$ cat config.mk
export PLATFORM = asap7
export DESIGN_NAME = kf76489_write_controller
export DESIGN_NICKNAME = d
export VERILOG_FILES = /design/src/rtl/kf76489_pkg.sv /design/src/rtl/kf76489_clock_divider.sv /design/src/rtl/kf76489_write_controller.sv
export SDC_FILE = /design/constraint.sdc
export NUM_CORES = 1
export LEC_CHECK = 0
export ABC_AREA = 0
export BUFFER_PORTS_ARGS = -buffer_cell BUFx2_ASAP7_75t_R
export CORE_MARGIN = 1
export CORE_UTILIZATION = 30
export CORNER = BC
export DETAILED_ROUTE_END_ITERATION = 12
export PLACE_DENSITY = 0.55
export RECOVER_POWER = 100
export SYNTH_ARGS = -nofsm -noshare
export SYNTH_HDL_FRONTEND = slang
export SYNTH_SLANG_ARGS = --single-unit
$ cat constraint.sdc
# times in ps, capacitances in fF
create_clock -name clock -period 180 [get_ports clock]
set_input_delay 9 -clock clock [delete_from_list [all_inputs] [get_ports clock]]
set_output_delay 9 -clock clock [all_outputs]
set_load 5 [all_outputs]
$ cat src/rtl/kf76489_pkg.sv
// kf76489_pkg
//   Shared types and constants for the KF76489 sound core write path.
//   - reg_code_t   : latched register code, encoded as {channel[1:0], is_attenuation}
//   - wc_state_t   : write controller FSM state
//   - byte field bit positions of a CPU byte (bit0 = latch flag)
//   - helpers to split a register code into channel and type
package kf76489_pkg;

   // Encoding is {channel, type} so that the channel and the attenuation
   // flag can be pulled straight out of the code bits.
   typedef enum logic [2:0] {
      TONE0_FREQ = 3'd0,
      TONE0_ATT  = 3'd1,
      TONE1_FREQ = 3'd2,
      TONE1_ATT  = 3'd3,
      TONE2_FREQ = 3'd4,
      TONE2_ATT  = 3'd5,
      NOISE_CTRL = 3'd6,
      NOISE_ATT  = 3'd7
   } reg_code_t;

   typedef enum logic [1:0] {
      ST_IDLE         = 2'd0,
      ST_STROBE       = 2'd1,
      ST_BUSY         = 2'd2,
      ST_WAIT_RELEASE = 2'd3
   } wc_state_t;

   // Byte fields: channel is {bit1, bit2} with bit1 as the MSB.
   localparam int LATCH_BIT  = 0;
   localparam int CH_MSB_BIT = 1;
   localparam int CH_LSB_BIT = 2;
   localparam int TYPE_BIT   = 3;

   function automatic logic [1:0] reg_channel(input reg_code_t code);
      return code[2:1];
   endfunction

   function automatic logic reg_is_att(input reg_code_t code);
      return code[0];
   endfunction

endpackage

$ cat src/rtl/kf76489_clock_divider.sv
// kf76489_clock_divider
//   Free-running prescaler producing a one-clock enable pulse every
//   CLOCK_DIV clocks. Shared by the clocked blocks of the sound core.
//   Ports:
//     clock        in   system clock
//     reset        in   asynchronous, active-high reset
//     clock_enable out  high for the single cycle where the count is zero
module kf76489_clock_divider #(
   parameter int CLOCK_DIV = 4
) (
   input  logic clock,
   input  logic reset,
   output logic clock_enable
);

   localparam int CW = (CLOCK_DIV > 1) ? $clog2(CLOCK_DIV) : 1;
   localparam logic [CW-1:0] RELOAD = CW'(CLOCK_DIV - 1);

   logic [CW-1:0] count;

   // Down-counter: reset and reload both start at CLOCK_DIV-1, so the first
   // pulse after reset arrives CLOCK_DIV-1 clocks later.
   always_ff @(posedge clock or posedge reset) begin
      if (reset) begin
         count <= RELOAD;
      end else if (count == '0) begin
         count <= RELOAD;
      end else begin
         count <= count - CW'(1);
      end
   end

   assign clock_enable = (count == '0);

endmodule

$ cat src/rtl/kf76489_write_controller.sv
// kf76489_write_controller
//   CPU write interface and register sequencer of the KF76489 sound core.
//   Accepts SN76489-style latch/data bytes, tracks the latched register and
//   turns every accepted byte into a single-cycle write strobe, while holding
//   the byte on internal_data_bus.
//   Ports:
//     clock, reset         system clock, asynchronous active-high reset
//     chip_select_n        active-low chip select
//     write_enable_n       active-low write enable
//     data_bus_in[7:0]     CPU byte (bit0 = latch flag)
//     ready                1 = idle, 0 = write in progress
//     clock_enable         prescaler pulse, one clock every CLOCK_DIV clocks
//     internal_data_bus    last accepted byte
//     write_frequency_h    per-tone strobe, latch byte into tone frequency
//     write_frequency_l    per-tone strobe, data byte into tone frequency
//     write_attenuation    per-channel attenuation strobe (index 3 = noise)
//     write_noise_control  noise control register strobe
//   Handshake: a request (chip_select_n and write_enable_n both low) is only
//   taken while ready is high and the FSM is idle; ready then stays low for
//   BUSY_CYCLES clocks, and a request still held afterwards is not taken
//   again until it has been released.
module kf76489_write_controller
   import kf76489_pkg::*;
#(
   parameter int BUSY_CYCLES = 32,
   parameter int CLOCK_DIV   = 4
) (
   input  logic       clock,
   input  logic       reset,
   input  logic       chip_select_n,
   input  logic       write_enable_n,
   input  logic [7:0] data_bus_in,
   output logic       ready,
   output logic       clock_enable,
   output logic [7:0] internal_data_bus,
   output logic [2:0] write_frequency_h,
   output logic [2:0] write_frequency_l,
   output logic [3:0] write_attenuation,
   output logic       write_noise_control
);

   localparam int BW = (BUSY_CYCLES > 2) ? $clog2(BUSY_CYCLES) : 1;
   // STROBE takes one of the busy clocks and BUSY exits when the count is
   // zero, so the load value is two short of the busy length.
   localparam logic [BW-1:0] BUSY_LOAD = BW'(BUSY_CYCLES - 2);

   wc_state_t     state, state_next;
   reg_code_t     reg_code, reg_code_next;
   logic [7:0]    data_reg, data_next;
   logic [BW-1:0] busy_count, busy_count_next;
   logic          released, released_next;
   logic          request;
   logic [3:0]    ch_onehot;

   assign request = ~chip_select_n & ~write_enable_n;

   kf76489_clock_divider #(
      .CLOCK_DIV(CLOCK_DIV)
   ) u_clock_divider (
      .clock       (clock),
      .reset       (reset),
      .clock_enable(clock_enable)
   );

   always_ff @(posedge clock or posedge reset) begin
      if (reset) begin
         state      <= ST_IDLE;
         reg_code   <= TONE0_FREQ;
         data_reg   <= 8'h00;
         busy_count <= '0;
         released   <= 1'b0;
      end else begin
         state      <= state_next;
         reg_code   <= reg_code_next;
         data_reg   <= data_next;
         busy_count <= busy_count_next;
         released   <= released_next;
      end
   end

   always_comb begin
      state_next      = state;
      reg_code_next   = reg_code;
      data_next       = data_reg;
      busy_count_next = busy_count;
      released_next   = released;
      case (state)
         ST_IDLE: begin
            if (request) begin
               data_next       = data_bus_in;
               busy_count_next = BUSY_LOAD;
               released_next   = 1'b0;
               state_next      = ST_STROBE;
               if (data_bus_in[LATCH_BIT]) begin
                  reg_code_next = reg_code_t'({data_bus_in[CH_MSB_BIT],
                                               data_bus_in[CH_LSB_BIT],
                                               data_bus_in[TYPE_BIT]});
               end
            end
         end
         ST_STROBE: begin
            if (!request) released_next = 1'b1;
            state_next = ST_BUSY;
         end
         ST_BUSY: begin
            if (!request) released_next = 1'b1;
            if (busy_count == '0) begin
               // A request that was never dropped must not write twice.
               state_next = (released || !request) ? ST_IDLE : ST_WAIT_RELEASE;
            end else begin
               busy_count_next = busy_count - BW'(1);
            end
         end
         ST_WAIT_RELEASE: begin
            if (!request) state_next = ST_IDLE;
         end
         default: state_next = ST_IDLE;
      endcase
   end

   assign ch_onehot = 4'b0001 << reg_channel(reg_code);

   // Strobes decode from registered state only, so they are exclusive and
   // confined to the STROBE cycle.
   always_comb begin
      write_frequency_h   = 3'b000;
      write_frequency_l   = 3'b000;
      write_attenuation   = 4'b0000;
      write_noise_control = 1'b0;
      if (state == ST_STROBE) begin
         if (reg_is_att(reg_code)) begin
            write_attenuation = ch_onehot;
         end else if (reg_code == NOISE_CTRL) begin
            write_noise_control = 1'b1;
         end else if (data_reg[LATCH_BIT]) begin
            write_frequency_h = ch_onehot[2:0];
         end else begin
            write_frequency_l = ch_onehot[2:0];
         end
      end
   end

   assign ready             = (state == ST_IDLE) || (state == ST_WAIT_RELEASE);
   assign internal_data_bus = data_reg;

endmodule

# Word level (Yosys, flattened, before mapping)

Cells that the tools add are included.

Add/subtract/negate cells: 2
Equality and inequality tests: 9
Shift operators: 1
Mux-type cells: 25
Bitwise operators: 3
Reductions and logical operators: 14

Operators by type and width:

| kind                                                | count |
|---|---|
| 2-to-1 mux 3 bit                                    | 8 |
| AND reduction 3 bit                                 | 4 |
| 2-to-1 mux 2 bit                                    | 5 |
| 2-to-1 mux 5 bit                                    | 2 |
| != test 2 bit, second input constant                | 5 |
| case mux 5 bit (2 select lines)                     | 1 |
| 2-to-1 mux 4 bit                                    | 2 |
| case mux 2 bit (4 select lines)                     | 1 |
| logical NOT 5 bit                                   | 1 |
| 2-to-1 mux 1 bit                                    | 5 |
| subtractor 5 x 1 -> 5 bit, second input constant    | 1 |
| equality test 2 bit, second input constant          | 2 |
| logical NOT 2 bit                                   | 2 |
| nonzero test 2 bit                                  | 2 |
| left shift 1 x 2 -> 4 bit, first input constant     | 1 |
| equality test 3 bit, second input constant          | 1 |
| equality test 2 x 1 -> 1 bit, second input constant | 1 |
| logical OR 1 bit                                    | 2 |
| inverter 1 bit                                      | 2 |
| case mux 1 bit (2 select lines)                     | 1 |
| AND reduction 2 bit                                 | 1 |
| OR reduction 2 bit                                  | 1 |
| subtractor 2 x 1 -> 2 bit, second input constant    | 1 |
| AND 1 bit                                           | 1 |
| logical NOT 1 bit                                   | 1 |

Register bits after elaboration: 21
Input port bits: 12
Output and inout bits: 21
Word-level logic and storage cells: 60

# Depth between registers and ports, before layout

Gate-level depths: netlist of the first run.

Word-level depth: 7
Gate-level depth with buffers: 5
Gate-level depth less buffers: 3

# By module

A second synthesis of the first run with hierarchy kept.

Cell total of the unflattened synthesis: 129
Area, all modules: 18.021 µm²

By module, submodules not included:

| module                   | times used | cells each | area an instance (µm²) | seq. area each (µm²) |
|---|---|---|---|---|
| kf76489_write_controller | 1          | 123        | 16.913                 | 7.203 |
| kf76489_clock_divider    | 1          | 6          | 1.108                  | 0.758 |

# Worst setup path before layout of the first run

Ideal clock, no wire load.

Path kind: flip-flop to output port
Start: register state[0]
End: output port write_frequency_h[0]
Arrival: 130.1 ps
Required time: 171.0 ps
Setup slack: 40.9 ps
Cell stages (with the launch flop): 5
Buffers on the path: 1
Cell sequence: DFFASRHQNx1 -> BUFx6f -> INVx2 -> AND4x1 -> AND3x1

Cells in the longest elaborated chain, start to end: 2

Ends and longest elaborated chain:

| what                         | RTL line                        | RTL |
|---|---|---|
| start: declaration           | kf76489_write_controller.sv:47  | `wc_state_t state, state_next;` |
| start signal: assignment     | kf76489_write_controller.sv:73  | `state <= state_next;` |
| equality test 2 x 1 -> 1 bit | kf76489_write_controller.sv:130 | `if (state == ST_STROBE) begin` |
| 2-to-1 mux 3 bit             | kf76489_write_controller.sv:130 |  |
| end: declaration             | kf76489_write_controller.sv:36  | `output logic [2:0] write_frequency_h,` |

No other way between the ends.

# Worst setup path after layout of the first run

Start: register state[1]
End: output port write_frequency_l[0]

Cells in the longest elaborated chain, start to end: 2

Ends and longest elaborated chain:

| what                         | RTL line                        | RTL |
|---|---|---|
| equality test 2 x 1 -> 1 bit | kf76489_write_controller.sv:130 |  |
| 2-to-1 mux 3 bit             | kf76489_write_controller.sv:130 |  |
| end: declaration             | kf76489_write_controller.sv:37  | `output logic [2:0] write_frequency_l,` |

No other way between the ends.

==> flow_summary.ini, run 1 <==
[timing]
drv_slew = 0
relSlewSlack_pct = 80.2
tns_ps = 0
rsz0062_at_grt = false
tightest_slew_ps = 63.4
finalWorstSetupSlack_ps = 4.58
setup_violations = 0
holdWs_ps = 4.92
fin_crit_ps = 175
fin_skew_ps = 3.15
final.period_utilization_pct = 97.5
fmax_mhz = 5700
hold_viol = 0

[pwr]
power_uw = 995
cellLeakagePower_uw = 0.0128
vdd_drop_max_mv = 5.89
power_density_nw_per_um2 = 40300

[cells_and_area]
final_cell_mix = 43 x BUFx2, 21 x DFFASRHQNx1, 21 x TIEHIx1, 19 x BUFx3, 18 x INVx1
area_growth_pct = 38.9
nFillCells = 314
final_common_cell = BUFx2
drive_gt1_share_pct = 43.1
fin_nets = 217
antenna_cells = 0
utilization_pct = 42.6

[synth]
synth_area_um2 = 17.8
yosysTopAreaCellShare_pct = 44.8
synthCells = 126
synthTopCellsByArea = DFFASRHQNx1 45%, AND3x1 4.9%, OA21x2 4.6%
synth_area_per_cell_um2 = 0.141
ys_seq_area_share_pct = 44.8
synth_largest_area_cell = DFFASRHQNx1
ys_seq_elements = 21
yosysUniqueCellTypes = 29
yosysWarnings = 1

[route]
drt_wl_total_um = 387
m3_length_um = 180
viasPerCell = 5.70
wl_m2_um = 152
drt_iter0_drc = 32
vias = 1483
drt-wirelength-per-cell_um = 1.49
detail-route-antenna-nets = 0
drt-pass1-iter-count = 3
drc_errors = 0
dr_wl_m4_um = 33

[die]
die_h_um = 9.70
dieArea_um2 = 94.1
start_util_pct = 30.7
io_pins = 33
fp.coreArea_um2 = 58.0
die_w_um = 9.70
core.rowCount = 28

[global_route]
grt_pass1_wl_um = 649
overflow = 0
grt_pass1_vias = 1436
grt_max_degree = 17
grt_usage_pct = 5.23

[clock_network]
ctsLongestPathBuffers = 2
numCtsBuffers = 3
clkTransAtPathRegs_ps = 30
cts_tree = done
clk_latency_ps = 36
clock-root-buffer = BUFx2
htreeDepth = 1
clkSinkCount = 21

[run]
maxCapViolations = 0

[worst_setup_path]
worst_setup_path_start_kind = flip-flop
cp.buffers_inverters = 2
cp_slowest_cell = DFFASRHQNx1
crit_arrival_ps = 166
crit_fanout = 5
critPathRequiredTime_ps = 171
crit_type = reg2out
cp_cell_sequence = BUFx3 -> AND4x1 -> AND3x1 -> BUFx2
cp-end-kind = output port
slowest_delay_ps = 47
crit_family = flip-flops
rrSetupSlack_ps = 9

[placement]
dp_slack_ps = 23.9
port_buffers = 32
hpwl_um = 276
gp_congestion = 0.514

[hold_path]
hold_class = in2async

[run_status]
status = complete, no violations
-- per-stage QoR --
stage | cell area (um^2) | instances
floorplan | 18.7 | 146
global placement | 22.0 | 229
detailed placement | 22.0 | 229
CTS | 24.2 | 255
global route | 24.7 | 260
finish | 24.7 | 260
-- registers in the layout, indices dropped and copies added, names as in the netlist --
name / flops
busy_count: 5
u_clock_divider.count: 2
reg_code: 3
released: 1
state: 2
internal_data_bus: 8
-- cells by family after synthesis --
| kind of cell | synth area share (%) |
|---|---|
| AO/OA/AOI/OAI | 17.4 |
| XOR/XNOR | 0.902 |
| buffers and inverters | 10.3 |
| flip-flops | 44.8 |
| other | 0.246 |
| AND/OR/NAND/NOR | 26.4 |
-- layout make-up --
class	instances	area, um^2	share of cell area (%)
timing repair buffer	62	5.02	20.3
sequential	21	7.96	32.2
tap	56	1.63	6.61
clock inverter	1	0.0875	0.354
inverter	20	0.933	3.78
multi-input combinational	76	7.95	32.2
clock buffer	3	0.219	0.885
tie	21	0.919	3.72
-- timing repair --
item	CTS	global route
endpoints found under the setup margin	12	9
setup buffers	10	5
hold endpoints to repair	20	0
hold buffers	12	0
gates cloned	0	0
gates resized for setup	2	10
pin swaps	0	2
-- metal layers --
layer | vias to the layer above | global-route usage, % | share of wire [%]
M6 | 0 | 0 | 0
M2 | 798 | 11.7 | 39
M1 | 573 | - | -
M7 | - | 0 | 0
M4 | 18 | 1.01 | 8.5
M3 | 94 | 9.99 | 47
M5 | 0 | 2.86 | 5.4
-- cells in the mapped netlist, drive strengths merged --
cell	count
INV	20
AO221	3
AND5	5
XNOR2	1
AO21	3
TIEHI	1
NAND2	6
DFFASRHQN	21
NOR2	4
AND4	7
AOI21	6
AO32	1
OA211	2
OR2	1
OR3	9
OAI21	2
OR5	1
AND2	5
AND3	10
OA21	8
BUF	8
OAI22	2
-- final timing paths --
kind / start / end / cells past startpoint
max: state[1] / write_frequency_l[0] / 4
min: reset / internal_data_bus[2] / 4
max reg2reg: state[0] / reg_code[1] / 5
min reg2reg: u_clock_divider.count[0] / u_clock_divider.count[0] / 0
max in group asynchronous: reset / state[0] / 5
min in group clock: chip_select_n / released / 4
-- where the power goes --
part	leakage [uW]	internal, uW	switching (uW)
clock network	0.000196	26.7	60.9
logic	0.0100	255	297
registers	0.00260	288	66.8
-- worst reg2reg max path, stage delays in order (launching register included) --
cell and delay [ps]:
DFFASRHQNx1 52, BUFx6f 17, BUFx2 23, NAND2x2 23, OR3x2 34, AOI21x1 10
(Power assumes the default switching activity.)
==> inputs of run 2 (changes only) <==
Settings changed: ABC_AREA 0 to 1.
==> run 2 against run 1 <==
The flow now finishes with violations (negative hold slack); area after synthesis decreased by 3.9%; critical endpoint is now write_frequency_l[2]; critical path type unchanged; synthesized cell count decreased by 0.79%; worst setup slack got worse by 3.0 ps; register-to-register slack got worse by 5 ps; clock skew decreased by 0.80 ps; largest power group unchanged; flip-flop and latch count unchanged.
==> flow_summary.ini, run 2 <==
[die]
io_pins = 33
dieArea_um2 = 91.2
fp.coreArea_um2 = 54.7
start_util_pct = 31.3
die_h_um = 9.55
core.rowCount = 27
die_w_um = 9.55

[worst_setup_path]
r2r_cells = 8
crit_type = reg2out
crit_fanout = 4
worst_setup_path_start_kind = flip-flop
critPathRequiredTime_ps = 171
cp-end-kind = output port
rrSetupSlack_ps = 4
reg2reg_to = busy_count[1]
rr_startpoint = state[1]
crit_arrival_ps = 169

[timing]
holdWs_ps = -0.218
setup_violations = 0
fin_crit_ps = 178
rsz0062_at_grt = true
fmax_mhz = 5600
tightest_slew_ps = 82.5
relSlewSlack_pct = 74.2
tns_ps = 0
final.period_utilization_pct = 99.1
drv_slew = 0
fin_skew_ps = 2.35
hold_viol = 1

[synth]
yosysUniqueCellTypes = 22
synth_ff_type = DFFASRHQNx1
synth_largest_area_cell = DFFASRHQNx1
ys_seq_elements = 21
yosysMostFrequentCell = AND3x1
synthTopCellsByArea = DFFASRHQNx1 47%, AND3x1 11%, OAI21x1 6.8%
synth_area_um2 = 17.1
yosysWarnings = 1
synthCells = 125
yosysTopAreaCellShare_pct = 46.5
async_reset_ff_share_pct = 100
ys_seq_area_share_pct = 46.5
netlist_top_cells_count = 22 x AND3x1, 21 x DFFASRHQNx1, 15 x INVx1, 13 x NOR2x1, 11 x AO21x1
synth_area_per_cell_um2 = 0.137

[placement]
dp.cells = 229
gp_congestion = 0.506
port_buffers = 32
hpwl_um = 270

[clock_network]
htreeDepth = 1
clock-root-buffer = BUFx2
numCtsBuffers = 3
clkTransAtPathRegs_ps = 25
clk_latency_ps = 34
cts_tree = done
clkSinkCount = 21
ctsLongestPathBuffers = 2

[run_status]
status = finished with violations
violations = negative hold slack

[cells_and_area]
area_growth_pct = 39.7
largest_reg_flops = 8
final_cell_mix = 44 x BUFx2, 21 x DFFASRHQNx1, 21 x TIEHIx1, 20 x AND3x1
stdcell_count = 253
final_common_cell = BUFx2
fin_nets = 212
drive_gt1_share_pct = 36.7
antenna_cells = 0

[hold_path]
hold_class = in2async

[route]
viasPerCell = 4.95
drt-pass1-iter-count = 2
drt_wl_total_um = 342
drt-wirelength-per-cell_um = 1.35
detail-route-antenna-nets = 0
drc_errors = 0
vias = 1252
drt_iter0_drc = 20

[pwr]
vdd_drop_max_mv = 6.67
cellLeakagePower_uw = 0.0120
power_density_nw_per_um2 = 42100
power_uw = 1010

[run]
maxCapViolations = 0

[global_route]
overflow = 0
grt_pass1_vias = 1276
grt_max_degree = 14
grt_pass1_wl_um = 580
grt_usage_pct = 4.97
-- run 2: cell count changes after synthesis, sizes merged, moves of 2 or more --
cell,previous run,this run
OR3,9,0
OA211,2,0
AND4,7,1
NAND2,6,8
AOI21,6,4
AND3,10,22
AO21,3,11
NOR2,4,13
AND5,5,0
BUF,8,5
OAI21,2,10
AO221,3,0
OA21,8,1
-- run 2: power breakdown --
group / switching [uW] / internal, uW
combinational: 352 / 236
clock: 51.9 / 29.8
sequential: 52.4 / 284
total: 457 / 549
-- run 2: logic make-up after synthesis --
group | share of synthesized area [%]
AND/OR/NAND/NOR | 27.3
AO/OA/AOI/OAI | 16.6
buffers and inverters | 8.35
flip-flops | 46.5
XOR/XNOR | 0.938
other | 0.256
-- run 2: layout make-up --
cell class / instances / area (um^2)
repair buffers: 55 / 4.23
inverters: 19 / 0.962
multi-input cells: 79 / 7.96
tie cells: 21 / 0.919
flip-flops and latches: 21 / 7.96
clock buffers: 4 / 0.292
well taps: 54 / 1.57
fillers: 295 / 30.8
-- run 2: through the flow --
stage | area, um^2 | util, % | worst slack, ps
after floorplan | 18.0 | - | 29.4
after global placement | 21.7 | 39.6 | 20.5
after detailed placement | 21.7 | 39.6 | 16.7
after CTS | 23.7 | 43.2 | 0.420
after global routing | 23.9 | 43.7 | -4.66
final | 23.9 | 43.7 | 1.58
-- run 2: metal layers --
layer	vias up	track usage [%]	routed length, um
M5	0	1.97	15
M6	0	0	0
M3	49	9.60	165
M2	656	10.8	135
M4	18	2.02	26
M1	529	-	-
M7	-	0	0
-- run 2: how the worst max path moves through the flow --
stage	slack, ps	to	cells after the start	from
6_report	2	write_frequency_l[2]	5	state[0]
3_5_place_dp	17	write_frequency_h[1]	5	state[0]
5_1_grt	-5	write_frequency_l[2]	5	state[0]
4_1_cts	0.4	write_frequency_l[2]	5	state[0]
2_1_floorplan	29	busy_count[3]	6	state[0]
3_3_place_gp	20	write_frequency_h[2]	5	state[0]
-- run 2: timing repair --
| item | CTS | global route |
|---|---|---|
| pin swaps | 1 | 1 |
| setup buffers | 5 | 3 |
| gates resized for setup | 9 | 0 |
| hold endpoints to repair | 21 | 0 |
| hold buffers | 12 | 0 |
| setup endpoints to repair | 12 | 11 |
-- run 2: critical path: stages (launching register included) --
cell and delay [ps]:
DFFASRHQNx1 49, INVx2 12, AND2x4 17, AND3x4 21, AND3x1 18, BUFx3 17
==> inputs of run 3 (changes only) <==
Settings changed: RECOVER_POWER 100 to 50.
==> run 3 against run 2 <==
The run still ends with negative hold slack unresolved; critical endpoint unchanged; largest cell class unchanged; sequential share of layout area hardly changed; power increased by 0.19%; via count did not move; highest routed layer unchanged.
==> flow_summary.ini, run 3 (synthesis results as in run 2) <==
[run_status]
status = finished with violations
violations = negative hold slack

[global_route]
grt_pass1_vias = 1276
overflow = 0
grt_usage_pct = 4.97
grt_pass1_wl_um = 580
grt_max_degree = 14

[worst_setup_path]
critPathRequiredTime_ps = 171
crit_type = reg2out
crit_fanout = 4
worst_setup_path_start_kind = flip-flop
cp-end-kind = output port
crit_arrival_ps = 169

[clock_network]
clkSinkCount = 21
clkTransAtPathRegs_ps = 25
clock-root-buffer = BUFx2
numCtsBuffers = 3
htreeDepth = 1
clk_latency_ps = 34
cts_tree = done
ctsLongestPathBuffers = 2

[timing]
rsz0062_at_grt = true
tns_ps = 0
hold_viol = 1
fin_crit_ps = 178
setup_violations = 0
drv_slew = 0
final.period_utilization_pct = 99.1
fmax_mhz = 5600
relSlewSlack_pct = 74.2
holdWs_ps = -0.218
fin_skew_ps = 2.35
tightest_slew_ps = 82.5

[route]
drc_errors = 0
detail-route-antenna-nets = 0
drt-pass1-iter-count = 2
vias = 1252
drt-wirelength-per-cell_um = 1.35
drt_wl_total_um = 342
drt_iter0_drc = 20
viasPerCell = 4.95

[die]
die_h_um = 9.55
io_pins = 33
start_util_pct = 31.3
fp.coreArea_um2 = 54.7
core.rowCount = 27
die_w_um = 9.55
dieArea_um2 = 91.2

[cells_and_area]
seq_area_um2 = 7.96
drive_gt1_share_pct = 36.7
antenna_cells = 0
area_growth_pct = 39.8
final_common_cell = BUFx2
largest_reg_flops = 8
utilization_pct = 43.7
final_cell_mix = 43 x BUFx2, 21 x DFFASRHQNx1, 21 x TIEHIx1, 20 x AND3x1, 16 x BUFx3
fin_area_um2 = 23.9
fin_nets = 212
multi_input_area_um2 = 7.96
nFillCells = 294

[hold_path]
hold_class = in2async

[pwr]
comb_power_share_pct = 58.5
p_sw_uw = 457
power_density_nw_per_um2 = 42200
p_clk_share_pct = 8.1
seqPwrFrac_pct = 33.4
p_int_uw = 551
netSwitchingFraction_pct = 45.3
vdd_drop_max_mv = 6.67
cellLeakagePower_uw = 0.0120

[placement]
place_area_um2 = 21.7
gp_congestion = 0.506
port_buffers = 32
hpwl_um = 270

[run]
maxCapViolations = 0
## run 3: cell types whose count changed in the layout (fill, tap and decap cells not counted)
cell / change
BUFx3: +1
BUFx2: -1
## run 3: metrics by stage
stage          std cells  setup slack, ps  power, uW  hold slack, ps
3_3_place_gp         229             20.5        865            26.6
6_report             253             1.58       1010          -0.218
3_5_place_dp         229             16.7        871            26.7
2_1_floorplan        145             29.4        785            11.5
4_1_cts              250            0.420        999           0.946
5_1_grt              253            -4.66       1050            1.16
## run 3: power groups by stage
stage	logic, uW	registers, uW	clock network (uW)
6_report	590	337	81.6
5_1_grt	617	342	88.5
4_1_cts	574	341	83.5
3_5_place_dp	511	360	0
3_3_place_gp	508	358	0
2_1_floorplan	449	335	0
## run 3: layout make-up
type,count,share of cell area [%]
flip-flops and latches,21,33.3
tie cells,21,3.84
inverters,19,4.02
clock buffers,4,1.22
multi-input cells,79,33.3
well taps,54,6.59
repair buffers,55,17.7
## run 3: final timing paths
| check | from | cells after the start | slack [ps] | end |
|---|---|---|---|---|
| min | reset | 3 | -0.2 | internal_data_bus[7] |
| max reg2reg | state[1] | 8 | 7 | busy_count[1] |
| max | state[0] | 5 | 2 | write_frequency_l[2] |
| min reg2reg | u_clock_divider.count[0] | 0 | 34 | u_clock_divider.count[0] |
| max in group asynchronous | reset | 4 | 126 | state[0] |
| min in group clock | write_enable_n | 3 | 2 | released |
## run 3: per-layer routing
| metal | up-vias | global-route usage [%] | wire [um] |
|---|---|---|---|
| M6 | 0 | 0 | 0 |
| M5 | 0 | 1.97 | 15 |
| M1 | 529 | - | - |
| M7 | - | 0 | 0 |
| M3 | 49 | 9.60 | 165 |
| M2 | 656 | 10.8 | 135 |
| M4 | 18 | 2.02 | 26 |
## run 3: repair_timing
item / 4_1_cts / 5_1_grt
setup endpoints to repair: 12 / 11
resized for setup: 9 / 0
setup buffers: 5 / 3
hold buffers: 12 / 0
pin swaps: 1 / 1
endpoints found under the hold margin: 21 / 0
## run 3: worst max-delay path, stage by stage, from the launching register on
cell	delay [ps]
DFFASRHQNx1	49
INVx2	12
AND2x4	17
AND3x4	21
AND3x1	18
BUFx3	17
